[src/rtl/uart_tx.sv]
// UART transmitter: start bit, 8 data bits LSB first, optional even parity, stop bit.
// Define UART_TX_PARITY_EN to include the parity bit (8E1); default build is 8N1.
module uart_tx #(
    parameter int BAUD_RATE      = 115_200,
    parameter int EXTERNAL_CLOCK = 50_000_000
) (
    input  logic       clk,
    input  logic       sync_reset,
    input  logic [7:0] data_in,
    input  logic       data_valid,
    output logic       ready,
    output logic       tx
);

    localparam int CLKS_PER_BIT = EXTERNAL_CLOCK / BAUD_RATE;
    localparam int CNT_W = (CLKS_PER_BIT > 1) ? $clog2(CLKS_PER_BIT) : 1;
    localparam logic [CNT_W-1:0] CNT_LAST = CNT_W'(CLKS_PER_BIT - 1);
    localparam logic [CNT_W-1:0] CNT_ONE  = CNT_W'(1);

    generate
        if (CLKS_PER_BIT < 2) begin : g_bad_baud
            $error("uart_tx: EXTERNAL_CLOCK / BAUD_RATE must be at least 2");
        end
    endgenerate

    typedef enum logic [2:0] {
        IDLE,
        START,
        DATA,
`ifdef UART_TX_PARITY_EN
        PARITY,
`endif
        STOP
    } state_e;

    state_e           state_q, state_d;
    logic [CNT_W-1:0] cnt_q, cnt_d;
    logic [2:0]       idx_q, idx_d;
    logic [7:0]       shift_q, shift_d;
    logic             tx_q, tx_d;
    logic             ready_q, ready_d;
    logic             bit_done;
`ifdef UART_TX_PARITY_EN
    logic             parity_q, parity_d;
`endif

    always_comb begin
        // NOTE: every signal gets a default here so no path leaves it unassigned (no latches).
        state_d  = state_q;
        cnt_d    = cnt_q;
        idx_d    = idx_q;
        shift_d  = shift_q;
`ifdef UART_TX_PARITY_EN
        parity_d = parity_q;
`endif
        bit_done = (cnt_q == CNT_LAST);

        if (state_q != IDLE) begin
            cnt_d = bit_done ? '0 : cnt_q + CNT_ONE;
        end

        case (state_q)
            IDLE: begin
                if (data_valid && ready_q) begin
                    state_d  = START;
                    cnt_d    = '0;
                    idx_d    = '0;
                    shift_d  = data_in;
`ifdef UART_TX_PARITY_EN
                    parity_d = ^data_in;
`endif
                end
            end
            START: begin
                if (bit_done) state_d = DATA;
            end
            DATA: begin
                if (bit_done) begin
                    shift_d = {1'b0, shift_q[7:1]};
                    idx_d   = idx_q + 3'd1;
                    if (idx_q == 3'd7) begin
`ifdef UART_TX_PARITY_EN
                        state_d = PARITY;
`else
                        state_d = STOP;
`endif
                    end
                end
            end
`ifdef UART_TX_PARITY_EN
            PARITY: begin
                if (bit_done) state_d = STOP;
            end
`endif
            STOP: begin
                if (bit_done) state_d = IDLE;
            end
            default: state_d = IDLE;
        endcase

        // Outputs are decoded from the next state so the pins change on the same edge as the FSM.
        case (state_d)
            START:   tx_d = 1'b0;
            DATA:    tx_d = shift_d[0];
`ifdef UART_TX_PARITY_EN
            PARITY:  tx_d = parity_d;
`endif
            default: tx_d = 1'b1;
        endcase
        ready_d = (state_d == IDLE);
    end

    // NOTE: sequential state uses non-blocking assignments only, so every flop samples pre-edge values.
    always_ff @(posedge clk) begin
        if (sync_reset) begin
            state_q  <= IDLE;
            cnt_q    <= '0;
            idx_q    <= '0;
            shift_q  <= '0;
`ifdef UART_TX_PARITY_EN
            parity_q <= 1'b0;
`endif
            tx_q     <= 1'b1;
            ready_q  <= 1'b1;
        end else begin
            state_q  <= state_d;
            cnt_q    <= cnt_d;
            idx_q    <= idx_d;
            shift_q  <= shift_d;
`ifdef UART_TX_PARITY_EN
            parity_q <= parity_d;
`endif
            tx_q     <= tx_d;
            ready_q  <= ready_d;
        end
    end

    assign tx    = tx_q;
    assign ready = ready_q;

endmodule

[config.mk]
export PLATFORM = ihp-sg13g2
export DESIGN_NAME = uart_tx
export DESIGN_NICKNAME = d
export VERILOG_FILES = /design/src/rtl/uart_tx.sv
export SDC_FILE = /design/constraint.sdc
export NUM_CORES = 1
export LEC_CHECK = 0
export ABC_AREA = 1
export BUFFER_PORTS_ARGS = -buffer_cell sg13g2_buf_2
export CORE_MARGIN = 35
export CORE_UTILIZATION = 30
export DETAILED_ROUTE_END_ITERATION = 7
export PLACE_DENSITY = 0.53
export RECOVER_POWER = 100
export SLEW_MARGIN = 20
export SYNTH_ARGS = -nofsm -noshare
export SYNTH_HDL_FRONTEND = slang
export SYNTH_SLANG_ARGS = --single-unit
[constraint.sdc]
create_clock -name clk -period 1.05 [get_ports clk]
set_input_delay 0.0525 -clock clk [delete_from_list [all_inputs] [get_ports clk]]
set_output_delay 0.0525 -clock clk [all_outputs]
set_load 0.01 [all_outputs]
**Word level (Yosys, flattened, before mapping)**

Cells that the tools add are included.

- Bits in registers: 25
- Bits of input ports: 11
- Output and inout bits: 2
- Word-level logic and storage cells: 41

- $add $sub $neg: 2
- Equal/unequal tests: 9
- Multiplexer cells: 17
- Reductions and logical operators: 6

Operator list:

| operator | number |
|---|---|
| $mux 9 | 4 |
| $mux 3 | 7 |
| $mux 8 | 2 |
| $pmux 8 s2 | 1 |
| $pmux 3 s4 | 1 |
| $add 9x1->9 const B | 1 |
| $eq 3x2->1 const B | 3 |
| $eq 9x9->1 const B | 1 |
| $eq 3x1->1 const B | 2 |
| $logic_not 3->1 | 2 |
| $pmux 3 s2 | 1 |
| $ne 2x2->1 const B | 2 |
| $add 3x1->3 const B | 1 |
| $eq 3x3->1 const B | 1 |
| $reduce_and 3->1 | 1 |
| $reduce_bool 3->1 | 1 |
| $pmux 1 s2 | 1 |
| $reduce_bool 2->1 | 1 |
| $logic_and 1x1->1 | 1 |

**Logic depth before layout (Yosys ltp)**

Gate-level depths: netlist of run 1.

- Word-level depth: 6
- Depth in mapped cells: 9
- Gate-level depth less buffers: 9

**Worst setup path before layout of run 1**

OpenSTA, ideal clock, no wires.

- Path kind: reg2reg
- Start: register cnt_q[4]
- End: register shift_q[7]
- Setup time: 124 ps
- Arrival time: 744 ps
- Data required time: 926 ps
- Path slack: 182 ps
- Stages on the path, launching flop included: 8
- Path buffers: 0
- Period minus slack after synthesis: 868 ps
- Cells stage by stage: dfrbpq_1 > nand2_1 > nor2_2 > nand3_1 > nand2_2 > inv_2 > a22oi_1 > nor2_1

- Longest elaborated chain between the ends: 3

Ends and longest elaborated chain:

| element | line | RTL |
|---|---|---|
| start, declared | 37 | `logic [CNT_W-1:0] cnt_q, cnt_d;` |
| start signal, assigned | 127 | `cnt_q <= cnt_d;` |
| $eq 9x9->1 | 56 | `bit_done = (cnt_q == CNT_LAST);` |
| $ne 2x2->1 (no source line) | n/a |  |
| $reduce_and 3->1 (no source line) | n/a |  |
| end signal, assigned | 129 | `shift_q <= shift_d;` |
| end, declared | 39 | `logic [7:0] shift_q, shift_d;` |

No other way between the ends.
A chain may end at the register's enable or synchronous reset.

**Worst setup path in the final report of run 1**

- Start: register cnt_q[2]
- End: register tx_q (netlist: tx)

- Longest elaborated chain between the ends: 5
- Elaborated cells on any way between the ends: 10
- Classes of those cells: eq/ne: 3; mux: 7

Ends and longest elaborated chain:

| element | line | RTL |
|---|---|---|
| $eq 9x9->1 (*) | 56 |  |
| $mux 3 (on tied branches) | 96, 75, 78 |  |
| $pmux 3 s4 | 62 | `case (state_q)` |
| $eq 3x2->1 / $eq 3x1->1 (equally long branches) | 102 | `case (state_d)` |
| $pmux 1 s2 (*) | 102 |  |
| end signal, assigned | 133 | `tx_q <= tx_d;` |
| end, declared | 40 | `logic tx_q, tx_d;` |

Mark *: on every way between the ends. The rest lies on a longest branch, timed or not. The select of a mux whose other input is x is not followed.

==> summary.md, run 1 <==
| Metric | Value |
|---|---|
| Initial antenna violation count | `0` |
| Post-route cell area | `0.00271 mm²` |
| Design Power | `1.81 mW` |
| GRT Overall Usage | `2.27%` |
| Arrival time of the worst setup path | `1100 ps` |
| Die width | `157 µm` |
| Uppermost layer routed | `Metal4` |
| Maximum buffer depth of the clock tree | `2` |
| TritonCTS Buffers | `5` |
| Hold Crit Class | `in2reg` |
| CTS sink count | `24` |
| # fillers | `481` |
| Simple-Gate Fraction of Synth Area | `27.6%` |
| Mux contribution to synthesized area | `0%` |
| Post-synthesis xor/xnor area fraction | `0.644%` |
| CTS H-tree lvls | `2` |
| Dominant synthesized flop cell | `dfrbpq_1` |
| Rows | `22` |
| Synth top area cells | `dfrbpq_1 (52%), nand2_1 (8.7%), a21oi_1 (6.4%)` |
| Setup Skew | `3.42 ps` |
| Inst Count DP | `187` |
| Critical setup path kind | `reg2reg` |
| Post-route ant nets | `0` |
| Synthesized cell area | `0.00226 mm²` |
| FF/Latch Area | `0.00118 mm²` |
| RSZ-0062 raised after global routing | `true` |
| Clk pin slew, worst setup/hold paths | `50 ps` |
| Clock power frac | `20.6%` |
| Setup slack after layout | `27.2 ps` |
| Layout cell share with drive strength beyond 1 | `17.6%` |
| Global-route wire length before repair | `6.18 mm` |
| PD cells | `668 mW/mm²` |
| Reg2reg path depth | `10` |
| Leak pwr | `285 nW` |
| Remaining global-route overflow | `0` |
| Crit path launch type | `flip-flop` |
| Number of distinct library cells after synthesis | `25` |
| Core area | `0.00719 mm²` |
| Metal4 routed WL | `91 µm` |
| Combinational power share | `8.3%` |
| N_diodes | `0` |
| Max-fanout violation count | `0` |
| # DRC | `0` |
| Avg Vias per Cell | `5.27` |
| Register area share after synthesis | `52.1%` |
| Max-cap violations | `0` |
| Maximum VDD drop | `5.09 mV` |
| Compound-gate portion of the synthesized area | `13.4%` |
| Synth top cells by count | `nand2_1 (27), dfrbpq_1 (24), nor2_1 (19)` |
| Drt wl/cell | `19.8 µm` |
| Die area | `0.0246 mm²` |
| RePlAce Congestion | `0.495` |
| CP required | `1130 ps` |
| Headroom to the max-slew limit | `92.8%` |
| Fin crit share | `97.4%` |
| Max frequency | `0.978 GHz` |
| Initial DRC count | `27` |
| Net count, final | `218` |
| Psw | `0.301 mW` |
| Final cell count without fillers | `205` |
| Status | `finished clean` |
| DRT Wirelength | `4.06 mm` |
| Post-DP Area | `0.00253 mm²` |
| DPL Wire Length | `3.18 mm` |
| Most frequent cell after synthesis | `nand2_1` |
| DR WL Metal3 | `1.91 mm` |
| Area Overhead vs Synth | `20.3%` |
| Final setup violation count | `0` |
| Slew Limit Fails | `0` |
| Sequential share of power | `71.1%` |
| Die height | `157 µm` |
| Slew @ Worst Pin | `180 ps` |
| Pin count of the biggest net entering global routing | `9` |
| Vias in the first global route | `1,045` |
| Final min period | `1020 ps` |
| Switching Share | `16.6%` |
| Drt first pass iters | `4` |
| Cell taking the most area after synthesis | `dfrbpq_1` |
| PortBufs | `12` |
| Crit path max fanout | `4` |
| Metal2 wire length | `2.06 mm` |
| Synth warn | `1` |
| Main combinational cell family by area after synthesis | `simple AND/OR/NAND/NOR gates` |
| Internal power | `1.51 mW` |
| Final hold violation count | `0` |
| Top cell type's share of synthesized area | `52.1%` |
| Initial Utilization | `31.4%` |
| Taps Inserted | `0` |
| CTS tree | `done` |
| Crit path capture type | `flip-flop` |
| Hold Crit Depth | `3` |
| Syn Area/Cell | `15.0 µm²` |
| Synthesized instance count | `150` |
| Number of synthesized register bits | `24` |
| CTS root buffer | `buf_4` |
| Dpl ws | `-9.09 ps` |
| Area occupied by multi-input gates | `949 µm²` |
| Final core utilization | `37.8%` |
| # IOs | `13` |
| Worst-Skew Late Latency | `190 ps` |
| Vias | `1,081` |
## final cells by class
type | count | area share [%]
tie cells | 24 | 6.42
clock buffers | 5 | 2.68
flip-flops and latches | 24 | 43.6
repair buffers | 30 | 8.76
inverters | 16 | 3.55
multi-input cells | 106 | 35.0
## critical path: stages, from the launching register on
cell and delay [ps]:
dfrbpq_2 200, inv_4 30, nand3_1 90, nor2b_2 110, nand3_1 150, buf_1 110, nor2b_1 60, nor2b_1 50
nand2_1 40, nand2_1 50, nand2_1 40
## metrics by stage
stage	hold slack, ps	TNS [ps]
after floorplan	181	0
after global placement	263	-7.09
after detailed placement	252	-22.1
after CTS	42.5	0
after global routing	44.0	-159
final	50.2	0
## layout by cell type, fill, tap and decap left out, types with 2 or more instances in the layout
master / netlist / final
buf_2: 0 / 11
nor2_2: 5 / 5
nand2_1: 27 / 26
nor2b_1: 4 / 4
buf_1: 2 / 19
nand2_2: 3 / 4
dfrbpq_2: 0 / 4
inv_2: 1 / 2
nand3_1: 5 / 5
o21ai_1: 4 / 4
a22oi_1: 10 / 10
buf_4: 0 / 5
inv_1: 14 / 13
nor2_1: 19 / 19
tiehi: 1 / 24
dfrbpq_1: 24 / 20
a21oi_1: 16 / 15
nand2b_1: 5 / 5
## power groups by stage
stage / Sequential, mW / Combinational, mW / Clock [mW]
floorplan: 1.30 / 0.103 / 0
global placement: 1.30 / 0.139 / 0
detailed placement: 1.30 / 0.141 / 0
CTS: 1.29 / 0.147 / 0.394
global route: 1.29 / 0.170 / 0.420
finish: 1.29 / 0.151 / 0.373
## registers in the layout, indices dropped and copies added (netlist names)
signal	flops
cnt_q	9
idx_q	3
ready	1
shift_q	8
state_q	2
tx	1
## logic make-up after synthesis
logic type / count (synthesis)
flops: 24
xor+xnor: 1
compound gates: 31
simple gates: 74
other cells: 1
buf+inv: 19
## worst paths after layout
check	from	end	slack, ps
worst max-delay path	cnt_q[2]$_SDFF_PP0_	tx$_SDFF_PP1_	30
worst min-delay path	data_in[7]	shift_q[7]$_SDFFE_PP0P_	50
worst max register to register	cnt_q[2]$_SDFF_PP0_	tx$_SDFF_PP1_	30
worst min register to register	cnt_q[2]$_SDFF_PP0_	cnt_q[2]$_SDFF_PP0_	310
## per-layer routing
layer	vias up	track usage (%)
Metal3	18	4.04
Metal2	466	5.13
Metal4	0	0
Metal1	597	-
Metal5	-	0
## repair_timing
action                                  CTS  global route
endpoints found under the setup margin    7            17
pin swaps                                 1            10
gates resized for setup                   1             7
setup buffers                             3            10
hold buffers                              0             0
No activity file was read; power rests on OpenSTA's default activity.
==> run 2: changes to the inputs <==
Settings changed: CORE_MARGIN 35 to 20, GPL_TIMING_DRIVEN set to 0, SETUP_SLACK_MARGIN set to 0.1.
==> summary.md, run 2 (synthesis gave the netlist of run 1 again) <==
| Metric | Value |
|---|---|
| Setup Skew | `1.11 ps` |
| Taps Inserted | `0` |
| RSZ-0062 raised after global routing | `true` |
| Rows | `22` |
| Fin crit share | `97.7%` |
| N_diodes | `0` |
| Setup TNS | `0 ps` |
| Biggest regs | `cnt_q x9, shift_q x8, idx_q x3` |
| Maximum buffer depth of the clock tree | `2` |
| Post-route cell area | `0.00275 mm²` |
| Drt wl/cell | `19.0 µm` |
| Die area | `0.0161 mm²` |
| CTS H-tree lvls | `2` |
| Crit path capture type | `flip-flop` |
| CTS sink count | `24` |
| Area Overhead vs Synth | `21.7%` |
| Final setup violation count | `0` |
| Initial DRC count | `30` |
| # DRC | `0` |
| Pin count of the biggest net entering global routing | `9` |
| RePlAce Congestion | `0.483` |
| Global-route wire length before repair | `6.35 mm` |
| Worst-Skew Late Latency | `190 ps` |
| Switching Share | `16.5%` |
| Clock power frac | `20.1%` |
| Initial antenna violation count | `0` |
| Most frequent cells in the layout | `nand2_1 (24), tiehi (24), nor2_1 (18), dfrbpq_1 (18), buf_1 (17)` |
| CTS root buffer | `buf_4` |
| Vias | `1,082` |
| Avg Vias per Cell | `5.28` |
| DRT Wirelength | `3.89 mm` |
| Largest Register | `cnt_q` |
| Initial Utilization | `31.4%` |
| Max reg flops | `9` |
| Die height | `127 µm` |
| Post-route ant nets | `0` |
| Hold Crit Class | `in2reg` |
| Psw | `0.299 mW` |
| Vias in the first global route | `1,154` |
| Slew Limit Fails | `0` |
| DR WL Metal3 | `1.64 mm` |
| Post-DP Area | `0.00254 mm²` |
| Die width | `127 µm` |
| Drt first pass iters | `6` |
| Remaining global-route overflow | `0` |
| Status | `finished clean` |
| Internal power | `1.52 mW` |
| Metal2 wire length | `2.17 mm` |
| Core area | `0.00719 mm²` |
| Crit path launch type | `flip-flop` |
| Max-fanout violation count | `0` |
| Final hold violation count | `0` |
| PortBufs | `11` |
| Arrival time of the worst setup path | `1100 ps` |
| Maximum VDD drop | `5.54 mV` |
| TritonCTS Buffers | `5` |
| Sequential share of power | `71.0%` |
| Net count, final | `218` |
| CP required | `1130 ps` |
| Metal4 routed WL | `73 µm` |
| PD cells | `662 mW/mm²` |
| DPL Wire Length | `3.04 mm` |
| Max frequency | `0.975 GHz` |
| Final min period | `1030 ps` |
| Clk pin slew, worst setup/hold paths | `40 ps` |
| GRT Overall Usage | `3.54%` |
| CTS tree | `done` |
| Combinational power share | `8.8%` |
| Crit path max fanout | `4` |
| Layout cell share with drive strength beyond 1 | `21.0%` |
| Slew @ Worst Pin | `186 ps` |
| Leak pwr | `280 nW` |
| Max-cap violations | `0` |
| # IOs | `13` |
| Critical setup path kind | `reg2reg` |
| Headroom to the max-slew limit | `92.6%` |
## run 2: critical path, stage by stage, from the launching register on
cell and delay (ps):
dfrbpq_2 200, nor2_1 80, nor2b_2 150, buf_1 90
nand4_1 150, buf_1 110, buf_1 60, nand2_1 30
a21oi_1 30
## run 2: path summary, 6_finish.rpt
kind | from | end | slack (ps) | depth (start not counted)
hold reg to reg | idx_q[1]$_SDFFE_PP0P_ | idx_q[1]$_SDFFE_PP0P_ | 300 | 2
setup / recovery | cnt_q[6]$_SDFF_PP0_ | idx_q[2]$_SDFFE_PP0P_ | 20 | 8
hold / removal | data_in[7] | shift_q[7]$_SDFFE_PP0P_ | 60 | 3
setup reg to reg | cnt_q[6]$_SDFF_PP0_ | idx_q[2]$_SDFFE_PP0P_ | 20 | 8
## run 2: power by group through the flow
stage	logic (mW)	registers, mW	clock network (mW)
CTS	0.163	1.29	0.381
global placement	0.144	1.30	0
floorplan	0.103	1.30	0
detailed placement	0.152	1.30	0
finish	0.161	1.29	0.366
global route	0.179	1.29	0.412
## run 2: per-layer routing
layer   part of all wire (%)  vias up  global-route usage, %
Metal2                    56      461                   8.70
Metal4                   1.9        0                      0
Metal5                     0        -                      0
Metal3                    42       20                   5.82
Metal1                     -      601                      -
## run 2: final cells by class
type / instances / area, µm²
timing repair buffer: 27 / 223
inverter: 16 / 99.8
sequential: 24 / 1190
multi-input combinational: 106 / 960
buffer: 3 / 29.0
fill: 495 / 4440
tie: 24 / 174
clock buffer: 5 / 72.6
## run 2: repair_timing
action,in CTS,in global routing
hold endpoints to repair,0,0
pin swaps,12,5
hold buffers,0,0
setup buffers,9,4
gates cloned,0,0
setup endpoints to repair,19,23
resized for setup,13,6
## run 2: stage by stage
stage / setup WS, ps / power (mW) / instances / hold WS [ps] / util, %
after floorplan: 182 / 1.40 / 173 / 181 / -
after global placement: 26.9 / 1.45 / 184 / 255 / 35.1
after detailed placement: -102 / 1.45 / 187 / 274 / 35.4
after CTS: 14.8 / 1.83 / 201 / 68.1 / 37.8
after global routing: -87.5 / 1.88 / 205 / 60.3 / 38.2
final: 24.2 / 1.82 / 205 / 63.3 / 38.2
==> run 3: changes to the inputs <==
Settings changed: HOLD_SLACK_MARGIN set to 0.12, MAX_ROUTING_LAYER set to Metal4.
==> summary.md, run 3 (synthesis gave the netlist of run 1 again) <==
| Metric | Value |
|---|---|
| Status | `finished clean` |
| Post-route ant nets | `0` |
| Final hold violation count | `0` |
| Inst Count DP | `187` |
| Post-route cell area | `0.00290 mm²` |
| Global-route wire length before repair | `6.38 mm` |
| Post-DP Area | `0.00254 mm²` |
| Avg Vias per Cell | `5.17` |
| Area Overhead vs Synth | `28.8%` |
| Maximum VDD drop | `5.29 mV` |
| Slowest stage cell, crit path | `dfrbpq_2` |
| Metal2 wire length | `2.24 mm` |
| Max-fanout violation count | `0` |
| Drt first pass iters | `6` |
| Fin crit share | `97.3%` |
| Setup TNS | `0 ps` |
| Max-cap violations | `0` |
| DRT Wirelength | `3.95 mm` |
| CTS H-tree lvls | `2` |
| Slew @ Worst Pin | `183 ps` |
| N_diodes | `0` |
| # DRC | `0` |
| Final cell count without fillers | `213` |
| Final setup violation count | `0` |
| Worst path cell trace | `inv_4 -> nand3_1 -> nor2b_2 -> buf_1 -> nand4_1 -> buf_1 -> buf_1 -> nand2_1 -> a21oi_1` |
| Net count, final | `226` |
| PortBufs | `11` |
| Initial DRC count | `32` |
| Crit path capture type | `flip-flop` |
| Worst path bufs/invs | `4` |
| Hold Crit Class | `in2reg` |
| CP required | `1130 ps` |
| DR WL Metal3 | `1.64 mm` |
| Design Power | `1.84 mW` |
| Most frequent cells in the layout | `tiehi (24), nand2_1 (22), dfrbpq_1 (18), nor2_1 (17), buf_1 (16)` |
| Final core utilization | `40.4%` |
| FF/Latch Area | `0.00119 mm²` |
| Slew Limit Fails | `0` |
| Area occupied by multi-input gates | `976 µm²` |
| RePlAce Congestion | `0.594` |
| Headroom to the max-slew limit | `92.7%` |
| CTS sink count | `24` |
| Biggest regs | `cnt_q x9, shift_q x8, idx_q x3` |
| Setup slack after layout | `28.6 ps` |
| Taps Inserted | `0` |
| Die area | `0.0161 mm²` |
| # IOs | `13` |
| Initial Utilization | `31.4%` |
| RSZ-0062 raised after global routing | `true` |
| Drt wl/cell | `18.6 µm` |
| Hold Worst Slack | `171 ps` |
| Dpl ws | `-102 ps` |
| Core area | `0.00719 mm²` |
| Max incr delay on CP | `200 ps` |
| PD cells | `633 mW/mm²` |
| Final min period | `1020 ps` |
| Crit path top cell by count | `buf_1` |
| Crit path max fanout | `4` |
| Max frequency | `0.979 GHz` |
| GRT Overall Usage | `4.92%` |
| Crit path launch type | `flip-flop` |
| Cell family with most CP delay | `simple AND/OR/NAND/NOR gates` |
| # fillers | `471` |
| Die width | `127 µm` |
| Critical setup path kind | `reg2reg` |
| CTS tree | `done` |
| Maximum buffer depth of the clock tree | `2` |
| Leak pwr | `277 nW` |
| DPL Wire Length | `3.04 mm` |
| Largest Register | `cnt_q` |
| TritonCTS Buffers | `5` |
| Die height | `127 µm` |
| Layout cell share with drive strength beyond 1 | `23.0%` |
| Max reg flops | `9` |
| Vias in the first global route | `1,177` |
| Setup Skew | `0.657 ps` |
| Initial antenna violation count | `0` |
| Commonest non-fill, non-tap cell in the layout | `tiehi` |
| CTS root buffer | `buf_4` |
| Pin count of the biggest net entering global routing | `9` |
| Worst-Skew Late Latency | `190 ps` |
| Clk pin slew, worst setup/hold paths | `40 ps` |
| Vias | `1,101` |
| Metal4 routed WL | `72 µm` |
| Rows | `22` |
| Arrival time of the worst setup path | `1100 ps` |
| Remaining global-route overflow | `0` |
[run 3: cell type report]
class	instances	area share, %
Tie cell	24	6.00
Buffer	3	1.31
Sequential cell	24	40.8
Timing Repair Buffer	35	12.2
Clock buffer	5	2.50
Multi-Input combinational cell	106	33.6
Inverter	16	3.50
[run 3: final timing paths]
check / slack (ps) / startpoint / end / depth (start not counted)
hold / removal: 170 / data_in[0] / shift_q[0]$_SDFF_PP0_ / 4
setup reg to reg: 30 / cnt_q[2]$_SDFF_PP0_ / idx_q[2]$_SDFFE_PP0P_ / 9
setup / recovery: 30 / cnt_q[2]$_SDFF_PP0_ / idx_q[2]$_SDFFE_PP0P_ / 9
hold reg to reg: 300 / idx_q[1]$_SDFFE_PP0P_ / idx_q[1]$_SDFFE_PP0P_ / 2
[run 3: power by group]
part	internal, mW	switching (mW)	total [mW]
sequential	1.28	0.0127	1.29
clock	0.176	0.192	0.368
combinational	0.0838	0.0982	0.182
[run 3: layer usage]
layer   track usage, %  share of wire [%]  vias to the layer above
Metal5               -                  0                        -
Metal2            8.85                 57                      474
Metal1               -                  -                      613
Metal4               0                1.8                        0
Metal3            5.66                 41                       14
[run 3: timing repair]
item | 4_1_cts | 5_1_grt
setup buffers | 9 | 4
pin swaps | 12 | 10
hold endpoints to repair | 8 | 0
hold buffers | 8 | 0
resized for setup | 13 | 11
setup endpoints to repair | 19 | 23
[run 3: worst reg2reg max path, stage delays in order, from the launching register on]
cell,delay [ps]
dfrbpq_2,200
inv_4,30
nand3_1,90
nor2b_2,110
buf_1,90
nand4_1,150
buf_1,110
buf_1,60
nand2_1,30
a21oi_1,30
